File: src/rtl/rtc_adj_ctrl.sv
// Command sequencer/arbiter for the RTC: serialises host and servo commands and
// drives the time, period and one-shot adjustment load strobes. Optional macro:
// RTC_ADJ_CTRL_SLEW_EN (defined: offsets are split into STEP_MAX-bounded steps).
module rtc_adj_ctrl #(
  parameter logic [39:0] STEP_MAX  = 40'h00_4000_0000,
  parameter logic [31:0] ADJ_DELAY = 32'd4
) (
  input  logic        clk,
  input  logic        rst,
  input  logic        host_req,
  input  logic [1:0]  host_op,
  input  logic [37:0] host_ns,
  input  logic [47:0] host_sec,
  input  logic [39:0] host_val,
  output logic        host_ack,
  input  logic        srv_req,
  input  logic        srv_op,
  input  logic [39:0] srv_val,
  output logic        srv_ack,
  output logic        busy,
  output logic        time_ld,
  output logic [37:0] time_reg_ns_in,
  output logic [47:0] time_reg_sec_in,
  output logic        period_ld,
  output logic [39:0] period_in,
  output logic        adj_ld,
  output logic [31:0] adj_ld_data,
  output logic [39:0] period_adj
);

  typedef enum logic [2:0] {
    S_IDLE,
    S_TIME,
    S_PERIOD,
    S_STEP,
    S_WAIT
  } state_t;

  state_t      state, state_d;
  logic [39:0] remaining;
  logic [39:0] step;
  logic [39:0] adj_q;
  logic [32:0] wait_cnt;
  logic        slewing;
  logic        abort;
  logic        host_take;
  logic        srv_take;

  // A host time set preempts an in-flight slew; everything else waits for IDLE.
  assign slewing   = (state == S_STEP) || (state == S_WAIT);
  assign abort     = slewing && host_req && (host_op == 2'b00);
  assign host_take = rst && (((state == S_IDLE) && host_req) || abort);
  assign srv_take  = rst && (state == S_IDLE) && srv_req && !host_req;

  assign host_ack    = host_take;
  assign srv_ack     = srv_take;
  assign busy        = (state != S_IDLE);
  assign time_ld     = (state == S_TIME);
  assign period_ld   = (state == S_PERIOD);
  assign adj_ld      = (state == S_STEP) && !abort;
  assign adj_ld_data = adj_ld ? ADJ_DELAY : 32'd0;
  assign period_adj  = adj_ld ? step : adj_q;

`ifdef RTC_ADJ_CTRL_SLEW_EN
  localparam logic signed [39:0] STEP_POS = STEP_MAX;
  localparam logic signed [39:0] STEP_NEG = -STEP_POS;

  always_comb begin
    step = remaining;
    if ($signed(remaining) > STEP_POS) begin
      step = STEP_POS;
    end else if ($signed(remaining) < STEP_NEG) begin
      step = STEP_NEG;
    end
  end
`else
  always_comb begin
    step = remaining;
  end
`endif

  always_ff @(posedge clk or negedge rst) begin
    if (!rst) begin
      state <= S_IDLE;
    end else begin
      // NOTE: sequential state uses non-blocking assignments so every register
      // samples pre-edge values regardless of block ordering.
      state <= state_d;
    end
  end

  always_comb begin
    // NOTE: default first so no path through the case leaves state_d unassigned
    // (which would infer a latch).
    state_d = state;
    unique case (state)
      S_IDLE: begin
        if (host_req) begin
          unique case (host_op)
            2'b00:   state_d = S_TIME;
            2'b01:   state_d = S_PERIOD;
            2'b10:   state_d = (host_val != 40'd0) ? S_STEP : S_IDLE;
            default: state_d = S_IDLE;
          endcase
        end else if (srv_req) begin
          if (srv_op) begin
            state_d = (srv_val != 40'd0) ? S_STEP : S_IDLE;
          end else begin
            state_d = S_PERIOD;
          end
        end
      end
      S_TIME, S_PERIOD: state_d = S_IDLE;
      S_STEP: state_d = abort ? S_TIME : S_WAIT;
      S_WAIT: begin
        if (abort) begin
          state_d = S_TIME;
        end else if (wait_cnt == 33'd0) begin
          state_d = (remaining != 40'd0) ? S_STEP : S_IDLE;
        end
      end
      default: state_d = S_IDLE;
    endcase
  end

  always_ff @(posedge clk or negedge rst) begin
    if (!rst) begin
      time_reg_ns_in  <= '0;
      time_reg_sec_in <= '0;
      period_in       <= '0;
      remaining       <= '0;
      adj_q           <= '0;
      wait_cnt        <= '0;
    end else begin
      if (host_take && (host_op == 2'b00)) begin
        time_reg_ns_in  <= host_ns;
        time_reg_sec_in <= host_sec;
      end

      if (host_take && (host_op == 2'b01)) begin
        period_in <= host_val;
      end else if (srv_take && !srv_op) begin
        period_in <= srv_val;
      end

      if (abort) begin
        remaining <= '0;
      end else if (host_take && (host_op == 2'b10)) begin
        remaining <= host_val;
      end else if (srv_take && srv_op) begin
        remaining <= srv_val;
      end else if (adj_ld) begin
        remaining <= remaining - step;
      end

      // WAIT lasts ADJ_DELAY+3 cycles: the counter runs ADJ_DELAY+2 down to 0.
      if (adj_ld) begin
        adj_q    <= step;
        wait_cnt <= {1'b0, ADJ_DELAY} + 33'd2;
      end else if ((state == S_WAIT) && (wait_cnt != 33'd0)) begin
        wait_cnt <= wait_cnt - 33'd1;
      end
    end
  end

endmodule
File: config.mk
export PLATFORM = asap7
export DESIGN_NAME = rtc_adj_ctrl
export DESIGN_NICKNAME = d
export VERILOG_FILES = /design/src/rtl/rtc_adj_ctrl.sv
export SDC_FILE = /design/constraint.sdc
export NUM_CORES = 1
export LEC_CHECK = 0
export BUFFER_PORTS_ARGS = -buffer_cell BUFx3_ASAP7_75t_R
export CORE_ASPECT_RATIO = 0.9
export CORE_MARGIN = 1.5
export CORE_UTILIZATION = 40
export CORNER = BC
export CTS_BUF_LIST = BUFx16f_ASAP7_75t_R
export DETAILED_ROUTE_END_ITERATION = 8
export PLACE_DENSITY_LB_ADDON = 0.08
export SLEW_MARGIN = 15
export SYNTH_ARGS = -nofsm -noshare
export SYNTH_HDL_FRONTEND = slang
export SYNTH_SLANG_ARGS = --single-unit
File: constraint.sdc
# times in ps, capacitances in fF
create_clock -name clk -period 300 [get_ports clk]
set_clock_uncertainty 10 [all_clocks]
set_input_delay 15 -clock clk [delete_from_list [all_inputs] [get_ports clk]]
set_output_delay 15 -clock clk [all_outputs]
set_load 1 [all_outputs]
==> results.md, run 1 <==
* Synthesis-stage register bit count at 242
* Area fraction in compound gates after synthesis at 0.183
* DR iter-0 viols at 433
* Crit path kind: register to register
* Final worst-path cycle share at 0.961
* Pwr/cell area at 25600 nW/um^2
* Setup Viol. Count Final at 0
* GRT Total Usage at 0.107
* First-pass GRT wire length at 7.69 mm
* Die area at 560 um^2
* Startpoint types: register
* Die X-Extent at 24.8 um
* Internal at 0.00452 W
* Sw Share at 0.326
* Post-Syn Instances at 1137
* Detailed Place HPWL at 3.70 mm
* Total power at 0.00671 W
* Starting Density at 0.404
* Final min period at 288 ps
* Yosys warns at 1
* Syn_area_per_cell at 0.150 um^2
* Simple-gate area share of the yosys netlist at 0.174
* Worst slew pin tran at 280 ps
* Max Freq at 3470 MHz
* TritonRoute pass-1 iters at 6
* Ports at 377
* Largest net degree at the start of global routing at 143
* Core ar. at 423 um^2
* Unrepaired setup endpoints after global routing: false
* Slew headroom at 0.125
* Clock power share at 0.137
* CTS Sinks at 242
* Final hold vios at 0
* Final worst slack at 11.7 ps
* Synth area leaders: DFFASRHQNx1, NOR2x1, AO221x1
* Placement Setup Slack at 33.3 ps
* Synth Flop Type: DFFASRHQNx1
* Placer congestion estimate at 0.585
* Ant. Diodes at 0
* Area grow syn2layout at 53.4%
* DRC viols at 0
* Top-area cell type share of the netlist area at 0.537
* Setup TNS at 0 ps
* WP data required at 339 ps
* GRT Residual Overflow at 0
* Largest family of logic cells by synthesized area: compound AO/OA/AOI/OAI gates
* Adder-Cell Fraction of Synth Area at 0
* Post-layout util at 0.619
* Htree depth at 1
* Max-Cap Viols at 0
* Combinational share of power at 0.509
* Most common cell in the netlist: DFFASRHQNx1
* Hold Crit Class: primary input to register
* Asr flop ratio synth at 1.00
* Rows at 72
* CTS Buf Count at 15
* Mapped cell area at 171 um^2
* Layout Nets at 2474
* Slew Viols, Final at 0
* Hold WS at 1.07 ps
* DIE HEIGHT at 22.6 um
* Post-Route WL at 5.53 mm
* I/O Buffers at 345
* Worst vdd ir at 0.0134 V
* Outcome: finished, final reports clean
* TritonCTS clock tree: built
* Vias in the first global route at 13600
* Via count at 16100
* Root Buffer: BUFx16f
* Clock Path Buffers at 3
* Library cells used by synthesis at 36
* Leakage at 130 nW
* Clock-pin slew on the worst setup and hold paths at 14 ps
* Sequential share of power at 0.353
* Critical path fanouts, max at 40
* Largest area contributor in the netlist: DFFASRHQNx1
* Worst EP arrival at 327 ps
* Post-detailed-route count of antenna-violating nets at 0
* Critical path endpoint category: register
* Commonest cells post-synth: DFFASRHQNx1, INVx1, NOR2x1
* Share of layout cells above drive strength 1 at 0.497
* Vias/cell at 6.55
* Sw Pwr at 0.00219 W
* WL/cell at 2.25 um
* Worst-Skew Late Latency at 54 ps
* Post-synthesis sequential area ratio at 0.537
* Post-synthesis xor/xnor area fraction at 0.0141
-- cells by family after synthesis --
group	count (synthesis)
AOI/OAI and AO/OA	281
xor gates and xnor gates	15
buffers and inverters	277
DFF	242
other	2
and+or+nand+nor	320
-- through the flow --
step           cell area [um^2]  instances
5_1_grt                     262       2452
2_1_floorplan               183       1408
3_5_place_dp                213       1829
6_report                    262       2452
4_1_cts                     246       2228
3_3_place_gp                213       1829
-- cell type report --
| class | instances | area (um^2) |
|---|---|---|
| Clock buffer | 15 | 4.81 |
| Clock inverter | 9 | 0.860 |
| Fill cell | 2106 | 161 |
| Inverter | 181 | 7.92 |
| Multi-Input combinational cell | 616 | 63.5 |
| Sequential cell | 242 | 91.7 |
| Tap cell | 144 | 4.20 |
| Tie cell | 273 | 11.9 |
| Timing Repair Buffer | 972 | 77.1 |
-- final timing paths --
check                                         startpoint  cells past startpoint                              to  slack (ps)
worst max register to register      state[0]$_DFFE_PN0P_                      8       remaining[23]$_DFFE_PN0P_          12
worst min-delay path                         host_sec[0]                      5  time_reg_sec_in[0]$_DFFE_PN0P_           1
min in group asynchronous                            rst                      4             adj_q[38]$_DFF_PN0_           7
max in group asynchronous                            rst                      5       remaining[10]$_DFFE_PN0P_         105
worst max-delay path                state[0]$_DFFE_PN0P_                      8       remaining[23]$_DFFE_PN0P_          12
worst min register to register  wait_cnt[32]$_DFFE_PN0P_                      1        wait_cnt[32]$_DFFE_PN0P_          33
-- placed cells by master (no fill, tap or decap), types with 2 or more instances in the layout --
master / n
TIELOx1: 31
OR3x2: 2
AND3x1: 29
OR2x2: 3
AO32x1: 2
DFFASRHQNx1: 242
AO21x1: 89
NAND3x1: 4
AOI21x1: 8
OA211x2: 3
NAND2x1: 52
OR5x1: 11
INVx2: 4
BUFx3: 362
OA21x2: 96
OR3x1: 7
TIEHIx1: 242
XNOR2x2: 14
BUFx16f: 15
AO221x1: 78
AND2x2: 28
BUFx2: 596
AND5x1: 6
AND4x1: 20
AND3x4: 2
BUFx6f: 12
NOR2x1: 140
INVx1: 184
OR4x1: 13
-- sequential cells by signal, indices dropped and copies added (netlist names) --
register / count
time_reg_sec_in: 48
adj_q: 40
period_in: 40
remaining: 40
time_reg_ns_in: 38
wait_cnt: 33
state: 3
-- worst max-delay path, stage by stage, from the launching register on --
cell and delay [ps]:
DFFASRHQNx1 43, BUFx3 20, AND3x4 25, AND4x2 32
AND2x4 25, NOR3x2 48, AND3x1 29, AO221x1 22
BUFx2 14
-- power by group through the flow --
| stage | clock (W) | combinational, W | sequential, W |
|---|---|---|---|
| floorplan | 0 | 0.00175 | 0.00235 |
| global placement | 0 | 0.00277 | 0.00239 |
| detailed placement | 0 | 0.00278 | 0.00240 |
| CTS | 0.000935 | 0.00323 | 0.00237 |
| global route | 0.000964 | 0.00358 | 0.00240 |
| finish | 0.000923 | 0.00342 | 0.00237 |
-- metal layers --
metal | vias up | GRT usage | routed length (um)
M1 | 5805 | - | -
M6 | 0 | 0 | 0
M3 | 1300 | 0.201 | 2530
M4 | 262 | 0.0397 | 756
M7 | - | 0 | 0
M5 | 0 | 0.0328 | 310
M2 | 8700 | 0.253 | 1930
-- timing repair --
action / 4_1_cts / 5_1_grt
setup buffers: 3 / 0
endpoints found under the hold margin: 195 / 143
resized for setup: 1 / 0
setup endpoints to repair: 15 / 0
hold buffers: 372 / 224
Power figures use the tool's default switching activity.
==> run 2, diff against run 1 <==
--- a/config.mk
+++ b/config.mk
@@ -10,7 +10,6 @@
 export CORE_MARGIN = 1.5
 export CORE_UTILIZATION = 40
 export CORNER = BC
-export CTS_BUF_LIST = BUFx16f_ASAP7_75t_R
 export DETAILED_ROUTE_END_ITERATION = 8
 export PLACE_DENSITY_LB_ADDON = 0.08
 export SLEW_MARGIN = 15
==> results.md, run 2 (same netlist as run 1, synthesis figures left out) <==
* Max Freq at 3470 MHz
* Worst-Skew Late Latency at 63 ps
* DR iter-0 viols at 547
* Setup Viol. Count Final at 0
* Startpoint types: register
* Htree depth at 1
* Share of layout cells above drive strength 1 at 0.527
* Cell total after placement at 1829
* Worst slew pin tran at 242 ps
* Core ar. at 423 um^2
* GRT Residual Overflow at 0
* Root Buffer: BUFx8
* Max reg flops at 48
* Starting Density at 0.404
* Final min period at 288 ps
* Die area at 560 um^2
* CTS Sinks at 242
* CTS Buf Count at 15
* DRC viols at 0
* Post-detailed-route count of antenna-violating nets at 0
* Outcome: finished, final reports clean
* Setup TNS at 0 ps
* Placer congestion estimate at 0.585
* Layout Nets at 2612
* Max-Cap Viols at 0
* Detailed Place HPWL at 3.70 mm
* Die X-Extent at 24.8 um
* Final worst-path cycle share at 0.961
* Worst EP arrival at 263 ps
* Most flop-heavy register: time_reg_sec_in
* Largest net degree at the start of global routing at 143
* Area grow syn2layout at 59.4%
* Vias in the first global route at 13600
* Worst vdd ir at 0.0134 V
* I/O Buffers at 345
* Most common cell after layout, fill and taps aside: BUFx2
* Ant. Diodes at 0
* Commonest non-fill, non-tap cells in the layout: BUFx2, BUFx3, DFFASRHQNx1, TIEHIx1, INVx1
* Critical path fanouts, max at 40
* Slew Viols, Final at 0
* TritonCTS clock tree: built
* Vias/cell at 6.44
* Final hold vios at 0
* Clock Path Buffers at 3
* Critical path endpoint category: output port
* Clock-pin slew on the worst setup and hold paths at 15 ps
* Crit path kind: register to output port
* Ports at 377
* Worst-path cell chain: INVx1 > OR3x2 > OR2x2 > BUFx4f > NAND2x1 > OA21x2 > BUFx3
* Leakage at 136 nW
* Post-Route WL at 5.81 mm
* WL/cell at 2.24 um
* TritonRoute pass-1 iters at 4
* Filler cells at 1992
* Via count at 16700
* Pwr/cell area at 25100 nW/um^2
* Crit-path max cell delay at 44 ps
* Rows at 72
* Slew headroom at 0.243
* First-pass GRT wire length at 7.69 mm
* Hold Crit Class: primary input to register
* DIE HEIGHT at 22.6 um
* Unrepaired setup endpoints after global routing: false
* GRT Total Usage at 0.107
* Slowest CP cell: DFFASRHQNx1
* Post-Layout Cell Count at 2590
* Post-layout util at 0.644
* WP data required at 275 ps
==> run 2: changes by cell type in the layout (fill, tap and decap cells not counted) <==
cell / before / now
BUFx8: 0 / 7
BUFx4: 1 / 0
INVx1: 184 / 181
BUFx4f: 0 / 1
INVx2: 4 / 0
BUFx16f: 15 / 12
BUFx2: 596 / 737
==> run 2: timing repair <==
action	4_1_cts	5_1_grt
pin swaps	0	0
hold buffers	372	362
hold endpoints to repair	212	170
resized for setup	1	1
setup buffers	3	0
setup endpoints to repair	16	13
==> run 2: area by class of cell <==
class,count,area (um^2),share of cell area
Clock inverter,2,0.496,0.00182
Inverter,181,7.92,0.0291
Tap cell,144,4.20,0.0154
Tie cell,273,11.9,0.0439
Multi-Input combinational cell,616,63.5,0.233
Timing Repair Buffer,1110,87.2,0.320
Clock buffer,22,5.29,0.0194
Sequential cell,242,91.7,0.337
==> run 2: metrics by stage <==
| step | hold slack, ps | cell area, um^2 | setup slack [ps] | total power (W) |
|---|---|---|---|---|
| finish | 2.93 | 272 | 11.6 | 0.00682 |
| global route | -0.864 | 272 | 1.20 | 0.00705 |
| CTS | -44.8 | 246 | 7.46 | 0.00654 |
| detailed placement | 17.0 | 213 | 33.3 | 0.00517 |
| global placement | 15.5 | 213 | 37.6 | 0.00516 |
| floorplan | -11.9 | 183 | 64.1 | 0.00410 |
==> run 2: worst max-delay path, delay by kind of cell (launching register included) <==
| family | cells | cell delay [ps] |
|---|---|---|
| and+or+nand+nor | 3 | 69 |
| AOI/OAI and AO/OA | 1 | 21 |
| DFF | 1 | 44 |
| buffers and inverters | 3 | 48 |
==> run 2: worst paths after layout <==
path                                                from                             end  slack [ps]  depth (start not counted)
min in group asynchronous                            rst             adj_q[31]$_DFF_PN0_           8                          5
worst min-delay path                         host_sec[3]  time_reg_sec_in[3]$_DFFE_PN0P_           3                          6
worst max register to register      state[0]$_DFFE_PN0P_       remaining[20]$_DFFE_PN0P_          15                          8
max in group asynchronous                            rst        wait_cnt[24]$_DFFE_PN0P_         110                          6
worst min register to register  wait_cnt[32]$_DFFE_PN0P_        wait_cnt[32]$_DFFE_PN0P_          33                          1
worst max-delay path                state[2]$_DFFE_PN0P_                   period_adj[4]          12                          7
==> run 2: routing by layer <==
metal  global-route usage  vias to the layer above  routed length, um
M1                      -                     6081                  -
M2                  0.254                     8900               1950
M3                  0.200                     1423               2730
M4                 0.0402                      282                822
M5                 0.0333                        0                315
M6                      0                        0                  0
M7                      0                        -                  0
==> run 2: power breakdown <==
part	switching, W	leakage (nW)	internal [W]	total, W
Combinational	0.00139	103	0.00213	0.00352
Sequential	0.000393	27.7	0.00198	0.00237
Clock	0.000442	5.41	0.000491	0.000933
Total	0.00222	136	0.00460	0.00682
==> run 3, diff against run 2 <==
--- a/config.mk
+++ b/config.mk
@@ -5,6 +5,7 @@
 export SDC_FILE = /design/constraint.sdc
 export NUM_CORES = 1
 export LEC_CHECK = 0
+export ABC_AREA = 1
 export BUFFER_PORTS_ARGS = -buffer_cell BUFx3_ASAP7_75t_R
 export CORE_ASPECT_RATIO = 0.9
 export CORE_MARGIN = 1.5
==> results.md, run 3 <==
* Outcome: finished, final reports clean
* WP data required at 337 ps
* Setup TNS at 0 ps
* Slew headroom at 0.257
* Final hold vios at 0
* First-pass GRT wire length at 8.07 mm
* Die X-Extent at 25.6 um
* Detailed Place HPWL at 3.80 mm
* Largest net degree at the start of global routing at 100
* Mapped cell area at 184 um^2
* DIE HEIGHT at 23.3 um
* Critical path endpoint category: register
* CTS Buf Count at 15
* Most flop-heavy register: time_reg_sec_in
* Setup crit end: remaining[32]$_DFFE_PN0P_
* Rows at 74
* Worst-Skew Late Latency at 64 ps
* Worst vdd ir at 0.00695 V
* Synthesis-stage register bit count at 242
* Via count at 17200
* Most common cell in the netlist: INVx1
* Root Buffer: BUFx8
* Worst R2R Start: state[2]$_DFFE_PN0P_
* Area grow syn2layout at 53.1%
* Final worst-path cycle share at 0.971
* R2R Path End: remaining[32]$_DFFE_PN0P_
* TritonCTS clock tree: built
* Final worst slack at 8.79 ps
* CTS Sinks at 242
* Yosys warns at 1
* Placer congestion estimate at 0.555
* Sequential share of power at 0.350
* Register-to-register path setup slack at 9 ps
* Post-Route WL at 5.62 mm
* Syn_area_per_cell at 0.138 um^2
* DR iter-0 viols at 357
* Synth Flop Type: DFFASRHQNx1
* GRT Total Usage at 0.106
* Core ar. at 451 um^2
* Internal at 0.00407 W
* WL/cell at 2.05 um
* Crit path from: state[2]$_DFFE_PN0P_
* Vias/cell at 6.26
* Unrepaired setup endpoints after global routing: true
* Max-Cap Viols at 0
* Final min period at 291 ps
* Synth area leaders: DFFASRHQNx1, AO21x1, INVx1
* Worst EP arrival at 328 ps
* Layout Nets at 2765
* Sw Pwr at 0.00224 W
* Wire length on M4 at 664 um
* Sw Share at 0.356
* I/O Buffers at 345
* R2R cell count at 11
* Max Freq at 3430 MHz
* Vias in the first global route at 14500
* Clock-pin slew on the worst setup and hold paths at 14 ps
* Post-Syn Instances at 1333
* DR WL M3 at 2.65 mm
* Post-synthesis sequential area ratio at 0.499
* Starting Density at 0.408
* Combinational share of power at 0.507
* Ant. Diodes at 0
* Total power at 0.00631 W
* Slew Viols, Final at 0
* Startpoint types: register
* Placement Setup Slack at 38.7 ps
* M2 wire length at 2.04 mm
* DRC viols at 0
* Most common cell after layout, fill and taps aside: BUFx2
* Asr flop ratio synth at 1.00
* Library cells used by synthesis at 34
* Pwr/cell area at 22400 nW/um^2
* Clock power share at 0.143
* TritonRoute pass-1 iters at 4
* Htree depth at 1
* GRT Residual Overflow at 0
* Setup Viol. Count Final at 0
* Crit path kind: register to register
* Hold Crit Class: primary input to register
* Worst slew pin tran at 238 ps
* Critical path fanouts, max at 40
* Top-area cell type share of the netlist area at 0.499
* Max reg flops at 48
* Ports at 377
* Share of layout cells above drive strength 1 at 0.459
* Die area at 597 um^2
* Clock Path Buffers at 3
* Commonest cells post-synth: INVx1, DFFASRHQNx1, AO21x1
* Post-detailed-route count of antenna-violating nets at 0
* Leakage at 150 nW
* Largest area contributor in the netlist: DFFASRHQNx1
* Commonest non-fill, non-tap cells in the layout: BUFx2, BUFx3, INVx1, DFFASRHQNx1, TIEHIx1
run 3: cell count changes after synthesis, sizes merged, moves of 10 or more:
cell / change
NAND2: +61
OA21: -88
OR5: -11
AOI21: +54
AO21: +51
INV: +91
OR4: +11
AO221: -78
AND4: -10
OA22: +45
AND3: +70
XNOR2: -11
OAI21: +64
NOR2: -37
run 3: layout make-up:
class / count / area (um^2)
multi-input combinational: 720 / 72.2
clock inverter: 4 / 0.365
tie: 273 / 11.9
timing repair buffer: 1068 / 84.0
inverter: 272 / 12.0
clock buffer: 18 / 4.86
tap: 148 / 4.32
sequential: 242 / 91.7
fill: 2424 / 170
run 3: cell families after synthesis:
| kind of cell | share of synthesized area |
|---|---|
| buffers and inverters | 0.108 |
| AOI/OAI and AO/OA | 0.190 |
| other | 0.000476 |
| xor gates and xnor gates | 0.00262 |
| and+or+nand+nor | 0.200 |
| DFF | 0.499 |
run 3: power groups by stage:
| stage | sequential [W] | combinational [W] | clock, W |
|---|---|---|---|
| after global routing | 0.00223 | 0.00336 | 0.000943 |
| after CTS | 0.00221 | 0.00298 | 0.000913 |
| after detailed placement | 0.00223 | 0.00262 | 0 |
| after floorplan | 0.00219 | 0.00166 | 0 |
| final | 0.00221 | 0.00320 | 0.000902 |
| after global placement | 0.00223 | 0.00261 | 0 |
run 3: what timing repair did:
action / CTS / global route
resized for setup: 2 / 11
cloned: 0 / 0
setup endpoints to repair: 1 / 63
endpoints found under the hold margin: 343 / 100
pin swaps: 0 / 0
hold buffers: 411 / 292
setup buffers: 0 / 1
run 3: worst min-delay path by stage:
| stage | start | to | slack [ps] | cells past startpoint |
|---|---|---|---|---|
| final | srv_val[36] | period_in[36]$_DFFE_PN0P_ | 2 | 7 |
| after floorplan | rst | adj_q[0]$_DFF_PN0_ | -12 | 0 |
| after detailed placement | srv_val[29] | remaining[29]$_DFFE_PN0P_ | 22 | 3 |
| after global placement | srv_val[29] | remaining[29]$_DFFE_PN0P_ | 21 | 3 |
| after CTS | host_ns[13] | time_reg_ns_in[13]$_DFFE_PN0P_ | -40 | 3 |
| after global routing | srv_val[2] | period_in[2]$_DFFE_PN0P_ | -0.05 | 7 |
run 3: routing by layer:
metal  track usage  part of all wire
M4          0.0400              0.12
M7               0                 0
M3           0.202              0.47
M6               0                 0
M5          0.0292             0.050
M2           0.249              0.36
run 3: stage by stage:
step | hold WS (ps) | instance area [um^2] | utilization | instances
finish | 1.74 | 281 | 0.624 | 2745
global route | -0.0491 | 281 | 0.624 | 2745
CTS | -39.8 | 260 | 0.576 | 2452
detailed placement | 21.6 | 225 | 0.498 | 2019
global placement | 21.4 | 225 | 0.498 | 2019
floorplan | -11.9 | 196 | - | 1604
run 3: worst max-delay path, cell delays in order, from the launching register on:
cell	delay, ps
DFFASRHQNx1	51
INVx1	10
AND3x2	27
OA21x2	20
OA21x2	27
NAND2x2	11
BUFx6f	20
NOR2x1	20
AOI21x1	11
BUFx2	16
NAND2x1	9
BUFx2	14
